This design was run with a modified .lib file in place of the original IHP SG13G2 PDK's. Gate delays, capacitances and power were changed (see the excerpt below), so these are not the results of the original IHP SG13G2. The PDK's .lef, .gds and wire RC files are unchanged.

`src/rtl/traffic_gen.sv`:
```
// traffic_gen: CPU-port traffic generator (seq/random/fixed/seq-down addressing, read/write mixes).
// Define TGEN_CHECK_EN to add a shadow-memory read-back checker.
module traffic_gen #(
  parameter int          ADDR_WIDTH = 11,
  parameter int          DATA_WIDTH = 8,
  parameter int          REQ_HOLD   = 2,
  parameter int          STRIDE     = 2,
  parameter int          TIMEOUT    = 1024,
  parameter logic [15:0] LFSR_SEED  = 16'hACE1
) (
  input  logic                  clk,
  input  logic                  rst_n,
  input  logic                  start,
  input  logic [15:0]           num_req,
  input  logic [1:0]            addr_mode,
  input  logic [1:0]            rw_mode,
  input  logic [ADDR_WIDTH-1:0] base_addr,
  output logic [ADDR_WIDTH-1:0] cpu_addr,
  output logic [DATA_WIDTH-1:0] cpu_data_in,
  output logic                  cpu_read,
  output logic                  cpu_write,
  input  logic [DATA_WIDTH-1:0] cpu_data_out,
  input  logic                  cpu_ready,
  output logic                  busy,
  output logic                  done,
  output logic                  timeout,
  output logic [15:0]           err_count,
  output logic [ADDR_WIDTH-1:0] first_err_addr
);
  localparam int WW = $clog2(TIMEOUT + 1);
  typedef enum logic [1:0] {S_IDLE, S_ISSUE, S_WAIT, S_DONE} state_t;
  state_t                state_q, state_d;
  logic [15:0]           idx_q, idx_d, hold_q, hold_d, lfsr_q, lfsr_d, num_q, nidx;
  logic [ADDR_WIDTH-1:0] off_q, off_d, addr_q, addr_d, base_q, noff, req_addr;
  logic [DATA_WIDTH-1:0] din_q, din_d;
  logic [WW-1:0]         wcnt_q, wcnt_d;
  logic [1:0]            am_q, rm_q, cfg_am, cfg_rm;
  logic [ADDR_WIDTH-1:0] cfg_base;
  logic                  rd_q, rd_d, wr_q, wr_d, to_q, to_d, is_wr_q, is_wr_d;
  logic                  issue, clr, req_wr, done_req;
  logic [15:0]           lfsr_nx;
  // The first request is built in the same cycle start is seen, so IDLE reads the live inputs.
  assign cfg_am   = (state_q == S_IDLE) ? addr_mode : am_q;
  assign cfg_rm   = (state_q == S_IDLE) ? rw_mode : rm_q;
  assign cfg_base = (state_q == S_IDLE) ? base_addr : base_q;
  assign lfsr_nx  = {1'b0, lfsr_q[15:1]} ^ (lfsr_q[0] ? 16'hB400 : 16'h0000);
  assign done_req = (state_q == S_WAIT) && cpu_ready;
  always_comb begin
    state_d = state_q;
    idx_d   = idx_q;
    off_d   = off_q;
    hold_d  = hold_q;
    wcnt_d  = wcnt_q;
    lfsr_d  = lfsr_q;
    addr_d  = addr_q;
    din_d   = din_q;
    rd_d    = rd_q;
    wr_d    = wr_q;
    to_d    = to_q;
    is_wr_d = is_wr_q;
    issue   = 1'b0;
    clr     = 1'b0;
    nidx    = idx_q;
    noff    = off_q;
    case (state_q)
      S_IDLE: if (start) begin
        state_d = (num_req == 16'd0) ? S_DONE : S_ISSUE;
        issue   = (num_req != 16'd0);
        clr     = (num_req != 16'd0);
        to_d    = (num_req != 16'd0) ? 1'b0 : to_q;
        nidx    = 16'd0;
        noff    = '0;
      end
      S_ISSUE: begin
        hold_d = hold_q + 16'd1;
        if (hold_q == 16'(REQ_HOLD - 1)) begin
          state_d = S_WAIT;
          rd_d    = 1'b0;
          wr_d    = 1'b0;
          wcnt_d  = '0;
        end
      end
      S_WAIT: begin
        if (cpu_ready) begin
          // Write-then-read keeps the same address for the paired read.
          noff  = (cfg_rm != 2'd1 || idx_q[0]) ? off_q + ADDR_WIDTH'(STRIDE) : off_q;
          off_d = noff;
          nidx  = idx_q + 16'd1;
          issue = ({1'b0, idx_q} + 17'd1) < {1'b0, num_q};
          state_d = issue ? S_ISSUE : S_DONE;
        end else if (wcnt_q == WW'(TIMEOUT - 1)) begin
          to_d    = 1'b1;
          state_d = S_DONE;
        end else begin
          wcnt_d = wcnt_q + 1'b1;
        end
      end
      default: state_d = S_IDLE;
    endcase
    req_addr = (cfg_rm == 2'd1 && nidx[0]) ? addr_q :
               (cfg_am == 2'd0) ? cfg_base + noff :
               (cfg_am == 2'd1) ? ADDR_WIDTH'(lfsr_q) :
               (cfg_am == 2'd2) ? cfg_base : cfg_base - noff;
    req_wr   = (cfg_rm == 2'd3) || (cfg_rm == 2'd1 && !nidx[0]) || (cfg_rm == 2'd2 && lfsr_q[15]);
    if (issue) begin
      idx_d   = nidx;
      off_d   = noff;
      hold_d  = 16'd0;
      lfsr_d  = lfsr_nx;
      addr_d  = req_addr;
      din_d   = DATA_WIDTH'(nidx) ^ DATA_WIDTH'(req_addr);
      wr_d    = req_wr;
      rd_d    = !req_wr;
      is_wr_d = req_wr;
    end
  end
  always_ff @(posedge clk or negedge rst_n) begin
    if (!rst_n) begin
      state_q <= S_IDLE;
      idx_q   <= '0;
      off_q   <= '0;
      hold_q  <= '0;
      wcnt_q  <= '0;
      lfsr_q  <= LFSR_SEED;
      addr_q  <= '0;
      din_q   <= '0;
      rd_q    <= 1'b0;
      wr_q    <= 1'b0;
      to_q    <= 1'b0;
      is_wr_q <= 1'b0;
      am_q    <= '0;
      rm_q    <= '0;
      base_q  <= '0;
      num_q   <= '0;
    end else begin
      state_q <= state_d;
      idx_q   <= idx_d;
      off_q   <= off_d;
      hold_q  <= hold_d;
      wcnt_q  <= wcnt_d;
      lfsr_q  <= lfsr_d;
      addr_q  <= addr_d;
      din_q   <= din_d;
      rd_q    <= rd_d;
      wr_q    <= wr_d;
      to_q    <= to_d;
      is_wr_q <= is_wr_d;
      if (state_q == S_IDLE && start) begin
        am_q   <= addr_mode;
        rm_q   <= rw_mode;
        base_q <= base_addr;
        num_q  <= num_req;
      end
    end
  end
  assign cpu_addr    = addr_q;
  assign cpu_data_in = din_q;
  assign cpu_read    = rd_q;
  assign cpu_write   = wr_q;
  assign busy        = state_q != S_IDLE;
  assign done        = state_q == S_DONE;
  assign timeout     = to_q;
`ifdef TGEN_CHECK_EN
  logic [DATA_WIDTH-1:0]    shadow [2**ADDR_WIDTH];
  logic [2**ADDR_WIDTH-1:0] valid_q;
  logic [15:0]              err_q;
  logic [ADDR_WIDTH-1:0]    ferr_q;
  logic                     mism;
  assign mism = done_req && !is_wr_q && valid_q[addr_q] && (shadow[addr_q] != cpu_data_out);
  always_ff @(posedge clk) begin
    if (done_req && is_wr_q) shadow[addr_q] <= din_q;
  end
  // Valid bits survive across runs so later runs can check earlier writes.
  always_ff @(posedge clk or negedge rst_n) begin
    if (!rst_n) begin
      valid_q <= '0;
      err_q   <= '0;
      ferr_q  <= '0;
    end else begin
      if (done_req && is_wr_q) valid_q[addr_q] <= 1'b1;
      if (clr) begin
        err_q  <= '0;
        ferr_q <= '0;
      end else if (mism) begin
        if (err_q != 16'hFFFF) err_q <= err_q + 16'd1;
        if (err_q == 16'd0) ferr_q <= addr_q;
      end
    end
  end
  assign err_count      = err_q;
  assign first_err_addr = ferr_q;
`else
  logic unused_ok;
  assign unused_ok      = ^{cpu_data_out, is_wr_q, done_req, clr};
  assign err_count      = '0;
  assign first_err_addr = '0;
`endif
endmodule

```
`config.mk`:
```
export PLATFORM = ihp-sg13g2
export DESIGN_NAME = traffic_gen
export DESIGN_NICKNAME = d
export VERILOG_FILES = /design/src/rtl/traffic_gen.sv
export SDC_FILE = /design/constraint.sdc
export NUM_CORES = 1
export LEC_CHECK = 0
export BUFFER_PORTS_ARGS = -buffer_cell sg13g2_buf_2
export CORE_MARGIN = 24
export CORE_UTILIZATION = 55
export DETAILED_ROUTE_END_ITERATION = 16
export LIB_FILES = /design/modified/sg13g2_stdcell_typ_1p20V_25C.lib
export PLACE_DENSITY = 0.79
export SLEW_MARGIN = 40
export SYNTH_ARGS = -nofsm -noshare
export SYNTH_HDL_FRONTEND = slang
export SYNTH_SLANG_ARGS = --single-unit
```
`constraint.sdc`:
```
create_clock -name clk -period 1.62 [get_ports clk]
set_input_delay 0.162 -clock clk [delete_from_list [all_inputs] [get_ports clk]]
set_output_delay 0.162 -clock clk [all_outputs]
set_load 0.02 [all_outputs]
```
`ihp-sg13g2_excerpts/config.mk`:
```
# Excerpt of ihp-sg13g2/config.mk
# A value set with ?= is a default, which the design's own settings replace.
export DONT_USE_CELLS += \
sg13g2_lgcp_1 \
sg13g2_sighold \
sg13g2_slgcp_1 \
sg13g2_dfrbp_2
export IO_PLACER_V ?= Metal2
export IO_PLACER_H ?= Metal3
export CORE_MARGIN ?= 17.5
export PLACE_DENSITY ?= 0.65
export MIN_ROUTING_LAYER    ?= Metal2
export MAX_ROUTING_LAYER    ?= Metal5
```
`ihp-sg13g2_excerpts/tech.lef`:
```
# Excerpt of ihp-sg13g2/lef/sg13g2_tech.lef
LAYER Metal2
  TYPE ROUTING ;
  DIRECTION VERTICAL ;
  PITCH 0.48 ;
  WIDTH 0.20 ;
END Metal2
LAYER Metal3
  TYPE ROUTING ;
  DIRECTION HORIZONTAL ;
  PITCH 0.42 ;
  WIDTH 0.20 ;
END Metal3
LAYER Metal4
  TYPE ROUTING ;
  DIRECTION VERTICAL ;
  PITCH 0.48 ;
  WIDTH 0.20 ;
END Metal4
LAYER Metal5
  TYPE ROUTING ;
  DIRECTION HORIZONTAL ;
  PITCH 0.42 ;
  WIDTH 0.20 ;
END Metal5
# Excerpt of ihp-sg13g2/lef/sg13g2_stdcell.lef
SITE CoreSite
  CLASS CORE ;
  SIZE 0.48 BY 3.78 ;
END CoreSite
```
`ihp-sg13g2_excerpts/setRC.tcl`:
```
# Excerpt of ihp-sg13g2/setRC.tcl
# Resistance in kohm and capacitance in pF, per um of wire. Final timing uses extracted values instead.
set_layer_rc -layer Metal2 -resistance 2.53519E-03 -capacitance 1.69121E-04
set_layer_rc -layer Metal3 -resistance 1.54329E-03 -capacitance 1.82832E-04
set_layer_rc -layer Metal4 -resistance 6.31424E-04 -capacitance 1.66454E-04
set_layer_rc -layer Metal5 -resistance 6.84051E-04 -capacitance 8.57431E-05
set_wire_rc -signal -resistance 2.07259E-03 -capacitance 1.73072E-04
set_wire_rc -clock -resistance 2.48603E-03 -capacitance 1.44812E-04
```
`ihp-sg13g2_excerpts/modified/cells.lib`:
```
/* modified .lib: these are not the original PDK's values */
/* An excerpt, not the whole library; the values are the modified ones that the flow read. It holds,
   for a selection of cell families, the type with the most total area after synthesis of the first
   run. It also covers part of the worst setup path after layout of the first run. Some of that
   path's arcs have their delay table, with only the index points near the path's slews and loads.
   Where several tables fit an arc's edges, the slowest sets its delay; tables that set no delay on
   this path are left out. The other tables are samples, cut to their first index points. Everything
   else is left out. */
/* /design/modified/sg13g2_stdcell_typ_1p20V_25C.lib (modified) */
library (sg13g2_stdcell_typ_1p20V_25C) {
  delay_model : table_lookup;
  capacitive_load_unit (1,pf);
  leakage_power_unit : "1pW";
  time_unit : "1ns";
  voltage_unit : "1V";
  nom_voltage : 1.2;
  power_lut_template (POWER_7x7ds1) {
    variable_1 : input_transition_time;
    variable_2 : total_output_net_capacitance;
  }
  lu_table_template (TIMING_DELAY_7x7ds1) {
    variable_1 : input_net_transition;
    variable_2 : total_output_net_capacitance;
  }
  power_lut_template (passive_POWER_7x1ds1) {
    variable_1 : input_transition_time;
  }
  cell (sg13g2_a21oi_1) {
    area : 9.072;
    cell_leakage_power : 117.911;
    pin (Y) {
      direction : "output";
      function : "!((A1*A2)+B1)";
      max_capacitance : 0.3;
    }
    pin (A1) {
      direction : "input";
      capacitance : 0.00241114;
    }
    pin (A2) {
      direction : "input";
      capacitance : 0.00243959;
    }
    pin (B1) {
      direction : "input";
      capacitance : 0.00230263;
    }
  }
  cell (sg13g2_a221oi_1) {
    area : 14.5152;
    pin (Y) {
      direction : "output";
      function : "!((A1*A2)+(B1*B2)+C1)";
      max_capacitance : 0.3;
      timing () {
        related_pin : "A2";
        timing_sense : negative_unate;
        timing_type : combinational;
        when : "(A1 * B1 * !B2 * !C1)";
        cell_rise (TIMING_DELAY_7x7ds1) {
          index_1 ("0.0966, 0.174, 0.3294");
          index_2 ("0.001, 0.0234");
          values ( \
            "0.129533, 0.304329", \
            "0.147421, 0.324703", \
            "0.174197, 0.361519" \
          );
        }
      }
    }
    pin (A1) {
      direction : "input";
      capacitance : 0.00237324;
    }
    pin (A2) {
      direction : "input";
      capacitance : 0.00240198;
    }
    pin (B1) {
      direction : "input";
      capacitance : 0.00233962;
    }
    pin (B2) {
      direction : "input";
      capacitance : 0.00241647;
    }
    pin (C1) {
      direction : "input";
      capacitance : 0.00228472;
    }
  }
  cell (sg13g2_and2_1) {
    area : 9.072;
    cell_leakage_power : 72.9333;
    pin (X) {
      direction : "output";
      function : "(A*B)";
      max_capacitance : 0.3;
      timing () {
        related_pin : "A";
        timing_sense : positive_unate;
        timing_type : combinational;
        cell_rise (TIMING_DELAY_7x7ds1) {
          index_1 ("0.0186, 0.0966");
          index_2 ("0.001, 0.0234");
          values ( \
            "0.0662975, 0.135082", \
            "0.0984872, 0.168245" \
          );
        }
      }
    }
    pin (A) {
      direction : "input";
      capacitance : 0.00226288;
    }
    pin (B) {
      direction : "input";
      capacitance : 0.00225715;
    }
  }
  cell (sg13g2_buf_1) {
    area : 7.2576;
    cell_leakage_power : 88.2536;
    pin (X) {
      direction : "output";
      function : "A";
      max_capacitance : 0.3;
      timing () {
        related_pin : "A";
        timing_sense : positive_unate;
        timing_type : combinational;
        cell_rise (TIMING_DELAY_7x7ds1) {
          index_1 ("0.0186, 0.0966, 0.174");
          index_2 ("0.001, 0.0234, 0.039");
          values ( \
            "0.0452278, 0.104937, 0.144591", \
            "0.0755066, 0.135797, 0.175516", \
            "0.0944471, 0.155409, 0.195052" \
          );
        }
      }
    }
    pin (A) {
      direction : "input";
      capacitance : 0.00156174;
    }
  }
  cell (sg13g2_dfrbpq_1) {
    area : 48.9888;
    cell_leakage_power : 326.73;
    pin (Q) {
      direction : "output";
      function : "IQ";
      max_capacitance : 0.3;
      timing () {
        related_pin : "CLK";
        timing_sense : non_unate;
        timing_type : rising_edge;
        cell_fall (TIMING_DELAY_7x7ds1) {
          index_1 ("0.0186, 0.0966, 0.174");
          index_2 ("0.001, 0.0234");
          values ( \
            "0.137314, 0.186115", \
            "0.170786, 0.219699", \
            "0.193288, 0.242175" \
          );
        }
      }
    }
    pin (CLK) {
      direction : "input";
      capacitance : 0.00232653;
      internal_power () {
        rise_power (passive_POWER_7x1ds1) {
          index_1 ("0.0186, 0.0966, 0.174");
          values ( \
            "0.0079537, 0.00767556, 0.00769457" \
          );
        }
      }
    }
    pin (D) {
      direction : "input";
      capacitance : 0.00119248;
    }
    pin (RESET_B) {
      direction : "input";
      capacitance : 0.00427279;
    }
    ff (IQ,IQN) {
      clear : "RESET_B'";
      clocked_on : "CLK";
      next_state : "D";
    }
  }
  cell (sg13g2_inv_1) {
    area : 5.4432;
    cell_leakage_power : 61.1131;
    pin (Y) {
      direction : "output";
      function : "!(A)";
      max_capacitance : 0.3;
      timing () {
        related_pin : "A";
        timing_sense : negative_unate;
        timing_type : combinational;
        cell_rise (TIMING_DELAY_7x7ds1) {
          index_1 ("0.0186, 0.0966, 0.174");
          index_2 ("0.001, 0.0234, 0.039");
          values ( \
            "0.0211816, 0.0874438, 0.131981", \
            "0.0410284, 0.1312, 0.177512", \
            "0.0509431, 0.165861, 0.217574" \
          );
        }
      }
    }
    pin (A) {
      direction : "input";
      capacitance : 0.00243733;
    }
  }
  cell (sg13g2_mux2_1) {
    area : 18.144;
    cell_leakage_power : 238.949;
    pin (X) {
      direction : "output";
      function : "(!S*A0)+(S*A1)";
      max_capacitance : 0.3;
      timing () {
        related_pin : "A0";
        timing_sense : positive_unate;
        timing_type : combinational;
        cell_rise (TIMING_DELAY_7x7ds1) {
          index_1 ("0.0186, 0.0966, 0.174");
          index_2 ("0.001, 0.0234, 0.039");
          values ( \
            "0.0769849, 0.1458, 0.189055", \
            "0.111591, 0.18073, 0.22408", \
            "0.13514, 0.20515, 0.248638" \
          );
        }
      }
      internal_power () {
        related_pin : "S";
        rise_power (POWER_7x7ds1) {
          index_1 ("0.0186, 0.0966");
          index_2 ("0.001, 0.0234");
          values ( \
            "0.00635374, 0.00662016", \
            "0.0062898, 0.00654271" \
          );
        }
      }
    }
    pin (A0) {
      direction : "input";
      capacitance : 0.00247469;
    }
    pin (A1) {
      direction : "input";
      capacitance : 0.0025673;
    }
    pin (S) {
      direction : "input";
      capacitance : 0.00449478;
    }
  }
  cell (sg13g2_nand2_1) {
    area : 7.2576;
    cell_leakage_power : 71.4961;
    pin (Y) {
      direction : "output";
      function : "!(A*B)";
      max_capacitance : 0.3;
      timing () {
        related_pin : "B";
        timing_sense : negative_unate;
        timing_type : combinational;
        cell_fall (TIMING_DELAY_7x7ds1) {
          index_1 ("0.0966, 0.174");
          index_2 ("0.001, 0.0234, 0.039");
          values ( \
            "0.0459647, 0.127096, 0.176737", \
            "0.0569578, 0.151196, 0.203282" \
          );
        }
      }
    }
    pin (A) {
      direction : "input";
      capacitance : 0.00251076;
    }
    pin (B) {
      direction : "input";
      capacitance : 0.00259096;
    }
  }
  cell (sg13g2_nor2_1) {
    area : 7.2576;
    cell_leakage_power : 50.5833;
    pin (Y) {
      direction : "output";
      function : "!(A+B)";
      max_capacitance : 0.3;
      timing () {
        related_pin : "B";
        timing_sense : negative_unate;
        timing_type : combinational;
        cell_fall (TIMING_DELAY_7x7ds1) {
          index_1 ("0.0186, 0.0966");
          index_2 ("0.001, 0.0234");
          values ( \
            "0.0212805, 0.0715284", \
            "0.0419006, 0.116188" \
          );
        }
      }
    }
    pin (A) {
      direction : "input";
      capacitance : 0.00234132;
    }
    pin (B) {
      direction : "input";
      capacitance : 0.00224768;
    }
  }
  cell (sg13g2_o21ai_1) {
    area : 9.072;
    cell_leakage_power : 126.64;
    pin (Y) {
      direction : "output";
      function : "!((A1+A2)*B1)";
      max_capacitance : 0.3;
      timing () {
        related_pin : "A1";
        timing_sense : negative_unate;
        timing_type : combinational;
        cell_fall (TIMING_DELAY_7x7ds1) {
          index_1 ("0.0186, 0.0966, 0.174");
          index_2 ("0.001, 0.0234, 0.039");
          values ( \
            "0.0495867, 0.151281, 0.220523", \
            "0.0783371, 0.188914, 0.258656", \
            "0.096178, 0.220739, 0.293237" \
          );
        }
      }
      internal_power () {
        related_pin : "B1";
        rise_power (POWER_7x7ds1) {
          index_1 ("0.0186, 0.0966");
          index_2 ("0.001, 0.0234");
          values ( \
            "0.00122556, 0.00159721", \
            "0.00111457, 0.0014264" \
          );
        }
      }
    }
    pin (A1) {
      direction : "input";
      capacitance : 0.00279839;
    }
    pin (A2) {
      direction : "input";
      capacitance : 0.0027727;
    }
    pin (B1) {
      direction : "input";
      capacitance : 0.00266399;
    }
  }
  cell (sg13g2_or2_1) {
    area : 9.072;
    pin (X) {
      direction : "output";
      function : "(A+B)";
      max_capacitance : 0.3;
      timing () {
        related_pin : "A";
        timing_sense : positive_unate;
        timing_type : combinational;
        cell_fall (TIMING_DELAY_7x7ds1) {
          index_1 ("0.0186, 0.0966");
          index_2 ("0.001, 0.0234");
          values ( \
            "0.0880919, 0.149507", \
            "0.115984, 0.17818" \
          );
        }
      }
    }
    pin (A) {
      direction : "input";
      capacitance : 0.00209844;
    }
    pin (B) {
      direction : "input";
      capacitance : 0.00195255;
    }
  }
  cell (sg13g2_or3_1) {
    area : 12.7008;
    cell_leakage_power : 92.6615;
    pin (X) {
      direction : "output";
      function : "(A+B+C)";
      max_capacitance : 0.3;
    }
    pin (A) {
      direction : "input";
      capacitance : 0.0022051;
    }
    pin (B) {
      direction : "input";
      capacitance : 0.00214849;
    }
    pin (C) {
      direction : "input";
      capacitance : 0.00204262;
    }
  }
  cell (sg13g2_tielo) {
    area : 7.2576;
    cell_leakage_power : 43.9645;
    pin (L_LO) {
      direction : "output";
      function : "0";
    }
  }
  cell (sg13g2_xnor2_1) {
    area : 14.5152;
    cell_leakage_power : 167.5;
    pin (Y) {
      direction : "output";
      function : "!(A^B)";
      max_capacitance : 0.3;
      timing () {
        related_pin : "B";
        timing_sense : positive_unate;
        timing_type : combinational;
        when : "A";
        cell_fall (TIMING_DELAY_7x7ds1) {
          index_1 ("0.0186, 0.0966");
          index_2 ("0.001, 0.0234");
          values ( \
            "0.0834503, 0.1893", \
            "0.120591, 0.22924" \
          );
        }
      }
    }
    pin (A) {
      direction : "input";
      capacitance : 0.00460987;
    }
    pin (B) {
      direction : "input";
      capacitance : 0.00417241;
    }
  }
}
```
(results with the modified .lib)
; ---- Use of the excerpt's cells after synthesis of the first run
[synth_cells_by_type]
columns = cell_type, n, total_area_um2
row1 = dfrbpq_1, 125, 6123.6
row2 = mux2_1, 63, 1143.1
row3 = o21ai_1, 112, 1016.1
row4 = a21oi_1, 94, 852.8
row5 = buf_1, 116, 841.9
row6 = nor2_1, 106, 769.3
row7 = nand2_1, 97, 704.0
row8 = xnor2_1, 26, 377.4
row9 = and2_1, 35, 317.5
row10 = a221oi_1, 18, 261.3
row11 = inv_1, 38, 206.8
row12 = or3_1, 6, 76.2
row13 = or2_1, 4, 36.3
row14 = tielo, 1, 7.3
row15 = types not in the excerpt (23), 328, 3682.4
row16 = all cells, 1169, 16415.8

; ---- Cell delays on the worst setup path of the routed design of the first run
; With extracted wires. A load is pins plus wire; the timer also models wire resistance, so a delay can differ from the table's value at that load.
[layout_path_start]
path_kind = register to register
launch_clk_at_ns = 0.2886
[layout_arcs]
columns = cell_type, pins, edges, input_wire_delay_ns, input_slew_ns, fanout, output_load_pF, arc_delay_ns, t_out_ns
row1 = dfrbpq_1, CLK to Q, rise to fall, 0.0000, 0.0202, 2, 0.0114, 0.1605, 0.4491
row2 = buf_2, A to X, fall to fall, 0.0002, 0.0386, 7, 0.0404, 0.1118, 0.5611
row3 = nor2b_1, A to Y, fall to rise, 0.0008, 0.0678, 2, 0.0101, 0.1034, 0.6652
row4 = buf_1, A to X, rise to rise, 0.0001, 0.1010, 6, 0.0335, 0.1623, 0.8277
row5 = nand2_1, B to Y, rise to fall, 0.0008, 0.1296, 1, 0.0064, 0.0716, 0.9000
row6 = a21o_1, B1 to X, fall to fall, 0.0001, 0.0462, 3, 0.0173, 0.1292, 1.0293
row7 = nand4_1, C to Y, fall to rise, 0.0004, 0.0604, 5, 0.0164, 0.0761, 1.1058
row8 = buf_1, A to X, rise to rise, 0.0002, 0.0796, 1, 0.0066, 0.0840, 1.1899
row9 = nor2_1, B to Y, rise to fall, 0.0001, 0.0344, 1, 0.0102, 0.0481, 1.2381
row10 = a21o_1, B1 to X, fall to fall, 0.0002, 0.0450, 2, 0.0076, 0.1044, 1.3427
row11 = or2_1, A to X, fall to fall, 0.0000, 0.0344, 2, 0.0083, 0.1138, 1.4565
row12 = or4_1, D to X, fall to fall, 0.0001, 0.0405, 1, 0.0063, 0.1602, 1.6168
row13 = xnor2_1, B to Y, fall to fall, 0.0000, 0.0484, 2, 0.0117, 0.1485, 1.7653
row14 = a221oi_1, A2 to Y, fall to rise, 0.0002, 0.1015, 1, 0.0084, 0.1881, 1.9536
row15 = xor2_1, B to X, rise to rise, 0.0001, 0.1467, 1, 0.0077, 0.1844, 2.1381
row16 = o21ai_1, A1 to Y, rise to fall, 0.0002, 0.1342, 1, 0.0040, 0.1028, 2.2411
[layout_path_end]
arrival_time_ns = 2.2411
t_required_ns = 1.7999
slack_ns = -0.4413

(results with the modified .lib)
==> results.cfg, run 1 <==
[critical_path]
rr_startpoint = state_q[0]$_DFFE_PN0P_
r2r_slack_ns = -0.44
crit_family = simple AND/OR/NAND/NOR gates
worstPathRequired_ns = 1.80
cp_max_fo = 7
ff2ff_path_depth = 15
max_stage_delay_ns = 0.19
cp-end-kind = flop
crit_buf_inv = 3
startpoint_type = flop
cp.arrival_ns = 2.24
r2r-end = cpu_data_in[5]$_DFFE_PN0P_
crit_chain = buf_2, nor2b_1, buf_1, nand2_1, a21o_1, nand4_1, buf_1, nor2_1, a21o_1, or2_1, or4_1, xnor2_1, a221oi_1, xor2_1, o21ai_1
crit_path_top_delay_cell = a221oi_1
crit_type = flop to flop

[global_route]
grt_antenna_before_repair = 0
grt_pass1_wl_mm = 67.4
grt_overflow_total = 0
grt_pass1_vias = 9730
grt_max_degree = 17
grt_usage = 0.119

[logic_synthesis]
ys_seq_area_frac = 0.373
synth_seq_cells = 125
ys_types = 37
ys_warn_count = 1
syn_inst = 1169
postSynthAreaPerCell_um2 = 14.0
synth_compound_area_frac = 0.172
yosys.area.top_type = dfrbpq_1
synth_xor_area_frac = 0.0389
synth-simple-area-share = 0.248
syn_area_mm2 = 0.0164
synthMuxAreaShare = 0.0696
synthFlopType = dfrbpq_1
synth_top_area_frac = 0.373
synth_comb_area_leader = simple AND/OR/NAND/NOR gates
synthTopCellsByArea = dfrbpq_1 37%, mux2_1 7.0%, o21ai_1 6.2%, a21oi_1 5.2%, buf_1 5.1%

[clock_network]
cts_buffers = 49
clkTransAtPathRegs_ns = 0.02
clkSinkCount = 125
clock_latency_ns = 0.30
htreeDepth = 5
cts.path.max_buffers = 3
cts_root_buffer = buf_8
cts_tree = built

[timing]
relSlewSlack = 0.873
fmaxAchievable_mhz = 485
fin_crit_sh = 1.27
min_period_ns = 2.06
timing.final.ws_setup_ns = -0.441
rsz0062_at_grt = true
finalSetupViolations = 74
finClkSkew_ns = 0.00923
worstMarginPinSlew_ns = 0.319
drv_fanout = 1
hold_violations = 0
slew_viol_final = 0

[die]
dieArea_mm2 = 0.0487
die_h_um = 221
num_rows = 45
nWellTaps = 0
start_util = 0.560
die_w_um = 221
ioPinCount = 94
core-area_mm2 = 0.0293

[detailed_routing]
drt_wl_total_mm = 48.6
first_iter_violations = 963
wl_per_cell_um = 30.2
num_vias = 11100
drc = 0
drtAntennaViolNets = 0
drtPass1Iterations = 5
vias_per_cell = 6.86

[worst_hold_path]
hold_end = num_q[13]$_DFFE_PN0P_
min_path_type = input pin to flop
hold_depth = 2
min-delay-start = num_req[13]

[power_and_ir_drop]
powerDensity_mw_per_mm2 = 857
ir_drop_uv = 21600
p_leak_nw = 500

[run_status]
failed_checks = max-fanout violations, negative setup slack
status = complete, but fails checks

[final_layout]
drive_above_1_share = 0.233
synthToLayoutAreaGrowth_pct = 37.2
final_area_mm2 = 0.0225
diodes = 0
final_nets = 1653
post-route-util = 0.768
fin_cells = 1611

[place]
post-dp-hpwl_mm = 30.3
dp_cells = 1443
io_buffers = 58
routabilityCongestion = 0.533
place_area_mm2 = 0.0184

[job]
cap_violations = 0
worst reg2reg max path, stage delays in order, from the launching register on:
cell	delay, ns
dfrbpq_1	0.16
buf_2	0.11
nor2b_1	0.10
buf_1	0.16
nand2_1	0.07
a21o_1	0.13
nand4_1	0.08
buf_1	0.08
nor2_1	0.05
a21o_1	0.10
or2_1	0.11
or4_1	0.16
xnor2_1	0.15
a221oi_1	0.19
xor2_1	0.18
o21ai_1	0.10
state kept, by name (all words and copies together) (netlist names), 11 cells and up:
register,cells
base_q,11
cpu_addr,11
hold_q,16
idx_q,16
lfsr_q,16
num_q,16
off_q,11
wcnt_q,11
power by group:
part           switching (mW)  internal, mW  total, mW
Clock                    1.06          2.77       3.83
Combinational            5.54          5.25       10.8
Sequential              0.562          4.12       4.68
Total                    7.17          12.1       19.3
metal layers:
| metal | routed length (µm) | track usage | share of wire | vias to the layer above |
|---|---|---|---|---|
| Metal3 | 18400 | 0.163 | 0.38 | 937 |
| Metal5 | 90 | 0 | 0.0019 | - |
| Metal2 | 23400 | 0.318 | 0.48 | 5148 |
| Metal1 | - | - | - | 4955 |
| Metal4 | 6690 | 0.0137 | 0.14 | 11 |
cell families (layout without fill, tap and decap cells):
kind of cell,count (synthesis),count (layout)
buf+inv,202,618
simple gates,452,452
xor+xnor,44,44
other cells,1,27
mux,63,63
flops,125,125
compound gates,282,282
cell type report:
type,instances,area [µm²]
tie cells,27,196
repair buffers,526,5250
clock inverters,3,16.3
fillers,1101,6790
inverters,40,232
clock buffers,49,1500
flip-flops and latches,125,6130
multi-input cells,841,9200
cells in the mapped netlist (28+ instances only):
cell and number:
a21o_1 31, and2_1 35, nor3_1 30, buf_2 31, nand2_1 97, o21ai_1 112, inv_1 38, dfrbpq_1 125
buf_1 116, a21oi_1 94, mux2_1 63, nand3_1 49, nand2b_1 28, nor2_1 106
how the worst max path moves through the flow:
stage	end	slack, ns	cells past startpoint	start
global route	cpu_data_in[4]$_DFFE_PN0P_	-0.54	15	state_q[1]$_DFFE_PN0P_
detailed placement	cpu_data_in[5]$_DFFE_PN0P_	-0.26	13	state_q[1]$_DFFE_PN0P_
global placement	cpu_data_in[3]$_DFFE_PN0P_	-0.22	13	state_q[1]$_DFFE_PN0P_
floorplan	cpu_data_in[5]$_DFFE_PN0P_	-0.15	16	state_q[0]$_DFFE_PN0P_
CTS	cpu_data_in[5]$_DFFE_PN0P_	-0.21	14	state_q[0]$_DFFE_PN0P_
finish	cpu_data_in[5]$_DFFE_PN0P_	-0.44	15	state_q[0]$_DFFE_PN0P_
cell usage in the layout (no fill, tap or decap), drive strengths merged, types with 26 or more instances in the layout:
cell type  netlist  routed
nand2           99      99
tielo            1      27
o21ai          112     112
and2            35      35
nand2b          28      28
nor3            32      32
nor2           108     108
a21oi           98      98
mux2            63      63
xnor2           26      26
buf            162     572
inv             40      43
nand3           49      49
dfrbpq         125     125
a21o            31      31
timing repair:
action,CTS,global route
resized for setup,156,128
hold buffers,0,3
setup endpoints to repair,71,85
pin swaps,87,103
setup buffers,82,59
endpoints found under the hold margin,0,3
per-stage QoR:
step           hold WS [ns]  setup slack (ns)  setup TNS [ns]  power, mW
2_1_floorplan         0.212            -0.147          -0.467       9.36
4_1_cts              0.0367            -0.206           -5.73       17.4
6_report             0.0628            -0.441          -18.32       19.3
3_3_place_gp          0.227            -0.221           -6.71       11.6
3_5_place_dp          0.232            -0.257          -10.36       11.9
5_1_grt              0.0372            -0.539          -25.94       20.3
Note: power is estimated with default switching activity, not from simulation.
==> run 2, diff against run 1 <==
--- a/config.mk
+++ b/config.mk
@@ -5,9 +5,11 @@
 export SDC_FILE = /design/constraint.sdc
 export NUM_CORES = 1
 export LEC_CHECK = 0
+export ABC_AREA = 1
+export ABC_CLOCK_PERIOD_IN_PS = 1620
 export BUFFER_PORTS_ARGS = -buffer_cell sg13g2_buf_2
 export CORE_MARGIN = 24
-export CORE_UTILIZATION = 55
+export CORE_UTILIZATION = 54
 export DETAILED_ROUTE_END_ITERATION = 16
 export LIB_FILES = /design/modified/sg13g2_stdcell_typ_1p20V_25C.lib
 export PLACE_DENSITY = 0.79
==> constraint.sdc (replaced) <==
create_clock -name clk -period 1.62 [get_ports clk]
set_input_delay 0.162 -clock clk [delete_from_list [all_inputs] [get_ports clk]]
set_output_delay 0.162 -clock clk [all_outputs]
set_load 0.05 [all_outputs]
(results with the modified .lib)
==> run 2 against run 1 <==
The run still ends with max-fanout violations, negative setup slack unresolved. Core utilization shrank 3.8 points. Clock power shrank 2%. Via count shrank 28%. Sequential power shrank 3%. Hold slack lost 0.034 ns. Critical path type unchanged. Largest cell class is now sequential cells.
==> results.cfg, run 2 <==
[global_route]
grt_pass1_wl_mm = 48.7
grt_antenna_before_repair = 0
grt_max_degree = 17
grt_usage = 0.0991
grt_overflow_total = 0
grt_pass1_vias = 7567

[critical_path]
cp_max_fo = 7
crit_path_start = idx_q[0]$_DFFE_PN0P_
startpoint_type = flop
crit_type = flop to flop
worstPathRequired_ns = 1.79
cp.arrival_ns = 2.09
rr_startpoint = idx_q[0]$_DFFE_PN0P_
cp-end-kind = flop

[detailed_routing]
wl_per_cell_um = 23.2
drt_wl_total_mm = 32.0
drc = 0
wl_metal4_mm = 2.51
num_vias = 7975
wl_metal2_mm = 17.2
vias_per_cell = 5.77
drtAntennaViolNets = 0
metal3_length_mm = 12.3
first_iter_violations = 634
drtPass1Iterations = 5

[clock_network]
clkTransAtPathRegs_ns = 0.02
htreeDepth = 5
cts_tree = built
clock_latency_ns = 0.30
hold_buffers = 0
cts_root_buffer = buf_8
clkSinkCount = 125
cts.path.max_buffers = 3
cts_buffers = 49

[final_layout]
fillCellCount = 1098
final_common_cell = buf_1
regArea_mm2 = 0.00613
synthToLayoutAreaGrowth_pct = 31.9
layout_common_cells = 230 x buf_1, 165 x nand2_1, 154 x inv_1
diodes = 0
post-route-util = 0.731
final_nets = 1425
drive_above_1_share = 0.192
multiInputGateArea_mm2 = 0.00611

[logic_synthesis]
syn_inst = 1026
ys_seq_area_frac = 0.450
ys_types = 33
yosys.area.top_type = dfrbpq_1
synth_top_area_frac = 0.450
synthFlopType = dfrbpq_1
syn_area_mm2 = 0.0136
yosys-top-cells-count = 180 x nand2_1, 164 x inv_1, 125 x dfrbpq_1
ys_warn_count = 1
synthTopCellsByArea = dfrbpq_1 45%, nand2_1 9.6%, inv_1 6.6%, o21ai_1 6.1%, nor2_1 5.2%
synth_seq_cells = 125
postSynthAreaPerCell_um2 = 13.3
yosysMostFrequentCell = nand2_1

[die]
dieArea_mm2 = 0.0427
die_h_um = 207
nWellTaps = 0
core-area_mm2 = 0.0245
start_util = 0.554
num_rows = 41
die_w_um = 207
ioPinCount = 94

[run_status]
failed_checks = max-fanout violations, negative setup slack
status = complete, but fails checks

[power_and_ir_drop]
p_leak_nw = 429
powerDensity_mw_per_mm2 = 844
finalPower_mw = 15.1
ir_drop_uv = 24100

[worst_hold_path]
min_path_type = input pin to flop
min-delay-start = num_req[15]

[timing]
min_period_ns = 1.92
relSlewSlack = 0.898
fin_crit_sh = 1.18
hold_violations = 0
slew_viol_final = 0
finClkSkew_ns = 0.0155
timing.final.ws_setup_ns = -0.296
worstMarginPinSlew_ns = 0.255
fmaxAchievable_mhz = 522
rsz0062_at_grt = true
drv_fanout = 1
finalSetupViolations = 71

[place]
post-dp-hpwl_mm = 22.9
io_buffers = 58
routabilityCongestion = 0.534

[job]
cap_violations = 0
-- run 2: cell types whose count changed after synthesis, sizes merged, moves of 17 or more --
cell	delta
inv	+131
nand2	+93
mux2	-55
a21oi	-19
nor3	-17
and2	-33
o21ai	-21
buf	-94
-- run 2: timing repair --
| action | CTS | global route |
|---|---|---|
| setup buffers | 28 | 16 |
| endpoints found under the hold margin | 0 | 0 |
| endpoints found under the setup margin | 75 | 87 |
| resized for setup | 63 | 61 |
| pin swaps | 18 | 29 |
-- run 2: layout make-up --
class,count,share of cell area
clock buffer,49,0.0838
sequential,125,0.342
tie,27,0.0109
clock inverter,3,0.000910
multi-input combinational,661,0.341
inverter,171,0.0553
timing repair buffer,347,0.167
-- run 2: final timing paths --
kind / slack [ns] / cells after the start / endpoint
setup / recovery: -0.30 / 25 / cpu_data_in[7]$_DFFE_PN0P_
hold / removal: 0.03 / 3 / num_q[15]$_DFFE_PN0P_
max in group asynchronous: 1.00 / 4 / idx_q[5]$_DFFE_PN0P_
min in group asynchronous: 0.22 / 2 / num_q[15]$_DFFE_PN0P_
setup reg to reg: -0.30 / 25 / cpu_data_in[7]$_DFFE_PN0P_
hold reg to reg: 0.23 / 1 / lfsr_q[11]$_DFFE_PN1P_
-- run 2: report_power, final --
part	switching, mW	total [mW]	internal (mW)
Clock	1.00	3.77	2.77
Sequential	0.420	4.52	4.10
Combinational	4.09	6.86	2.77
Total	5.51	15.1	9.64
-- run 2: layer usage --
metal / track usage / vias up / part of all wire
Metal5: 0 / - / 0.0013
Metal4: 0.00770 / 10 / 0.078
Metal3: 0.140 / 387 / 0.38
Metal2: 0.263 / 3547 / 0.54
Metal1: - / 4031 / -
-- run 2: kinds of logic (layout without fill, tap and decap cells) --
family          count (synthesis)  after routing  synth area share
mux                             8              8            0.0107
buf+inv                       239            570             0.116
compound gates                201            201             0.142
simple gates                  434            434             0.261
flops                         125            125             0.450
xor+xnor                       18             18            0.0192
other cells                     1             27          0.000534
-- run 2: per-stage QoR --
step | area [µm²] | std cells | hold slack (ns) | TNS [ns] | worst slack [ns]
2_1_floorplan | 13800 | 1052 | 0.211 | -0.388 | -0.0555
3_3_place_gp | 15600 | 1297 | 0.223 | -5.89 | -0.150
3_5_place_dp | 15600 | 1297 | 0.220 | -12.71 | -0.254
4_1_cts | 17700 | 1376 | 0.0148 | -9.00 | -0.185
5_1_grt | 17900 | 1383 | 0.00402 | -26.56 | -0.447
6_report | 17900 | 1383 | 0.0288 | -16.40 | -0.296
-- run 2: worst max-delay path, stage by stage, from the launching register on --
cell      delay [ns]
dfrbpq_2        0.16
nand3_1         0.08
nor2_2          0.07
nand3_1         0.08
nor2_2          0.08
nand2_2         0.04
nor2_2          0.07
nand2_2         0.04
nor2_2          0.06
nand2_2         0.04
nor2_2          0.09
nand2_2         0.07
nor2_2          0.06
inv_2           0.03
nand2_2         0.03
o21ai_1         0.08
nand2b_2        0.09
nand2b_2        0.03
nand3_1         0.09
nand2_2         0.10
buf_8           0.10
nand2b_1        0.06
inv_2           0.04
a21o_1          0.06
inv_2           0.03
o21ai_1         0.09
==> run 3, diff against run 2 <==
--- a/config.mk
+++ b/config.mk
@@ -8,6 +8,7 @@
 export ABC_AREA = 1
 export ABC_CLOCK_PERIOD_IN_PS = 1620
 export BUFFER_PORTS_ARGS = -buffer_cell sg13g2_buf_2
+export CAP_MARGIN = 10
 export CORE_MARGIN = 24
 export CORE_UTILIZATION = 54
 export DETAILED_ROUTE_END_ITERATION = 16
==> constraint.sdc (replaced) <==
create_clock -name clk -period 1.62 [get_ports clk]
set_input_delay 0.162 -clock clk [delete_from_list [all_inputs] [get_ports clk]]
set_output_delay 0.162 -clock clk [all_outputs]
set_load 0.005 [all_outputs]
(results with the modified .lib)
==> run 3 against run 2 <==
The run still ends with max-fanout violations, negative setup slack unresolved. Largest power group unchanged. Non-clock buffer count rose by 23. Via count rose by 7.5%. Critical path type unchanged. Total power rose by 7.8%. Sequential cell count is the same. Hold slack got worse by 0.0046 ns. Die area unchanged. Clock power about the same.
==> results.cfg, run 3 (same netlist as run 2, synthesis figures left out) <==
[run_status]
status = complete, but fails checks
failed_checks = max-fanout violations, negative setup slack

[timing]
fmaxAchievable_mhz = 482
slew_viol_final = 0
whs_ns = 0.0242
relSlewSlack = 0.890
timing.final.ws_setup_ns = -0.453
hold_violations = 0
finalSetupViolations = 71
rsz0062_at_grt = true
worstMarginPinSlew_ns = 0.275
drv_fanout = 1
fin_crit_sh = 1.28
min_period_ns = 2.07
finClkSkew_ns = 0.00758

[clock_network]
clock_latency_ns = 0.29
hold_buffers = 0
clkSinkCount = 125
clkTransAtPathRegs_ns = 0.03
cts_tree = built
cts_buffers = 49
cts.path.max_buffers = 3
cts_root_buffer = buf_8
htreeDepth = 5

[detailed_routing]
wl_metal2_mm = 19.5
wl_per_cell_um = 26.3
drtPass1Iterations = 5
drc = 0
drtAntennaViolNets = 0
drt_wl_total_mm = 37.0
metal3_length_mm = 13.4
num_vias = 8576
wl_metal4_mm = 4.07
first_iter_violations = 705
vias_per_cell = 6.10

[power_and_ir_drop]
powerDensity_mw_per_mm2 = 857
seqPwrFrac = 0.281
p_sw_mw = 5.57
power.switching_fraction = 0.341
clockPowerShare = 0.231
cell_internal_pwr_mw = 10.8
combinationalPowerShare = 0.488
p_leak_nw = 416
ir_drop_uv = 17400

[global_route]
grt_pass1_vias = 8042
grt_max_degree = 17
grt_overflow_total = 0
grt_pass1_wl_mm = 54.0
grt_usage = 0.109
grt_antenna_before_repair = 0

[place]
io_buffers = 58
post-dp-hpwl_mm = 22.5
routabilityCongestion = 0.526

[die]
dieArea_mm2 = 0.0427
nWellTaps = 0
num_rows = 41
die_w_um = 207
die_h_um = 207
ioPinCount = 94
start_util = 0.554
core-area_mm2 = 0.0245

[final_layout]
layout_common_cells = 249 x buf_1, 154 x inv_1, 149 x nand2_1
final_common_cell = buf_1
post-route-util = 0.776
final_nets = 1448
diodes = 0
drive_above_1_share = 0.220
synthToLayoutAreaGrowth_pct = 40.1

[critical_path]
worstPathRequired_ns = 1.79
cp.arrival_ns = 2.25
crit_type = flop to flop
cp_max_fo = 3
startpoint_type = flop
cp-end-kind = flop
crit_path_top_delay_cell = dfrbpq_1
r2r_slack_ns = -0.45
max_stage_delay_ns = 0.17

[job]
cap_violations = 0

[worst_hold_path]
min_path_type = input pin to flop
-- run 3: cell type report --
| cell class | instances | area (µm²) |
|---|---|---|
| Sequential cell | 125 | 6130 |
| Clock inverter | 3 | 16.3 |
| Timing Repair Buffer | 370 | 3930 |
| Fill cell | 909 | 5500 |
| Inverter | 171 | 1000 |
| Multi-Input combinational cell | 661 | 6270 |
| Clock buffer | 49 | 1500 |
| Tie cell | 27 | 196 |
-- run 3: critical path: cells and delay by family (launching register included) --
| kind | cells | cell delay [ns] |
|---|---|---|
| compound gates | 3 | 0.20 |
| buf+inv | 5 | 0.38 |
| flops | 1 | 0.17 |
| simple gates | 20 | 1.20 |
-- run 3: final timing paths --
| kind | from | to | depth (start not counted) |
|---|---|---|---|
| worst max-delay path | idx_q[2]$_DFFE_PN0P_ | cpu_data_in[7]$_DFFE_PN0P_ | 28 |
| worst min-delay path | num_req[12] | num_q[12]$_DFFE_PN0P_ | 3 |
| worst max register to register | idx_q[2]$_DFFE_PN0P_ | cpu_data_in[7]$_DFFE_PN0P_ | 28 |
| worst min register to register | cpu_addr[10]$_DFFE_PN0P_ | cpu_addr[10]$_DFFE_PN0P_ | 2 |
| max in group asynchronous | rst_n | num_q[8]$_DFFE_PN0P_ | 4 |
| min in group asynchronous | rst_n | off_q[4]$_DFFE_PN0P_ | 1 |
-- run 3: power groups by stage --
| stage | combinational [mW] | sequential, mW | clock (mW) |
|---|---|---|---|
| floorplan | 3.26 | 4.35 | 0 |
| global placement | 5.03 | 4.46 | 0 |
| detailed placement | 5.20 | 4.49 | 0 |
| CTS | 7.10 | 4.51 | 3.73 |
| global route | 8.67 | 4.65 | 3.95 |
| finish | 7.97 | 4.58 | 3.77 |
-- run 3: timing repair --
action | 4_1_cts | 5_1_grt
setup buffers | 74 | 21
gates resized for setup | 161 | 73
pin swaps | 33 | 23
gates cloned | 0 | 0
endpoints found under the setup margin | 71 | 84
-- run 3: routing by layer --
metal   GRT usage  up-vias  share of wire
Metal5          0        -         0.0019
Metal4     0.0108       20           0.11
Metal3      0.147      620           0.36
Metal2      0.298     3838           0.53
Metal1          -     4098              -
-- run 3: stage by stage --
step / worst slack (ns) / instances / cell area (µm²) / total power, mW / setup TNS, ns
3_5_place_dp: -0.262 / 1288 / 15500 / 9.69 / -13.50
4_1_cts: -0.211 / 1405 / 18700 / 15.3 / -8.88
2_1_floorplan: -0.0555 / 1052 / 13800 / 7.61 / -0.354
6_report: -0.453 / 1406 / 19000 / 16.3 / -25.27
3_3_place_gp: -0.166 / 1288 / 15500 / 9.49 / -7.11
5_1_grt: -0.659 / 1406 / 19000 / 17.3 / -39.73
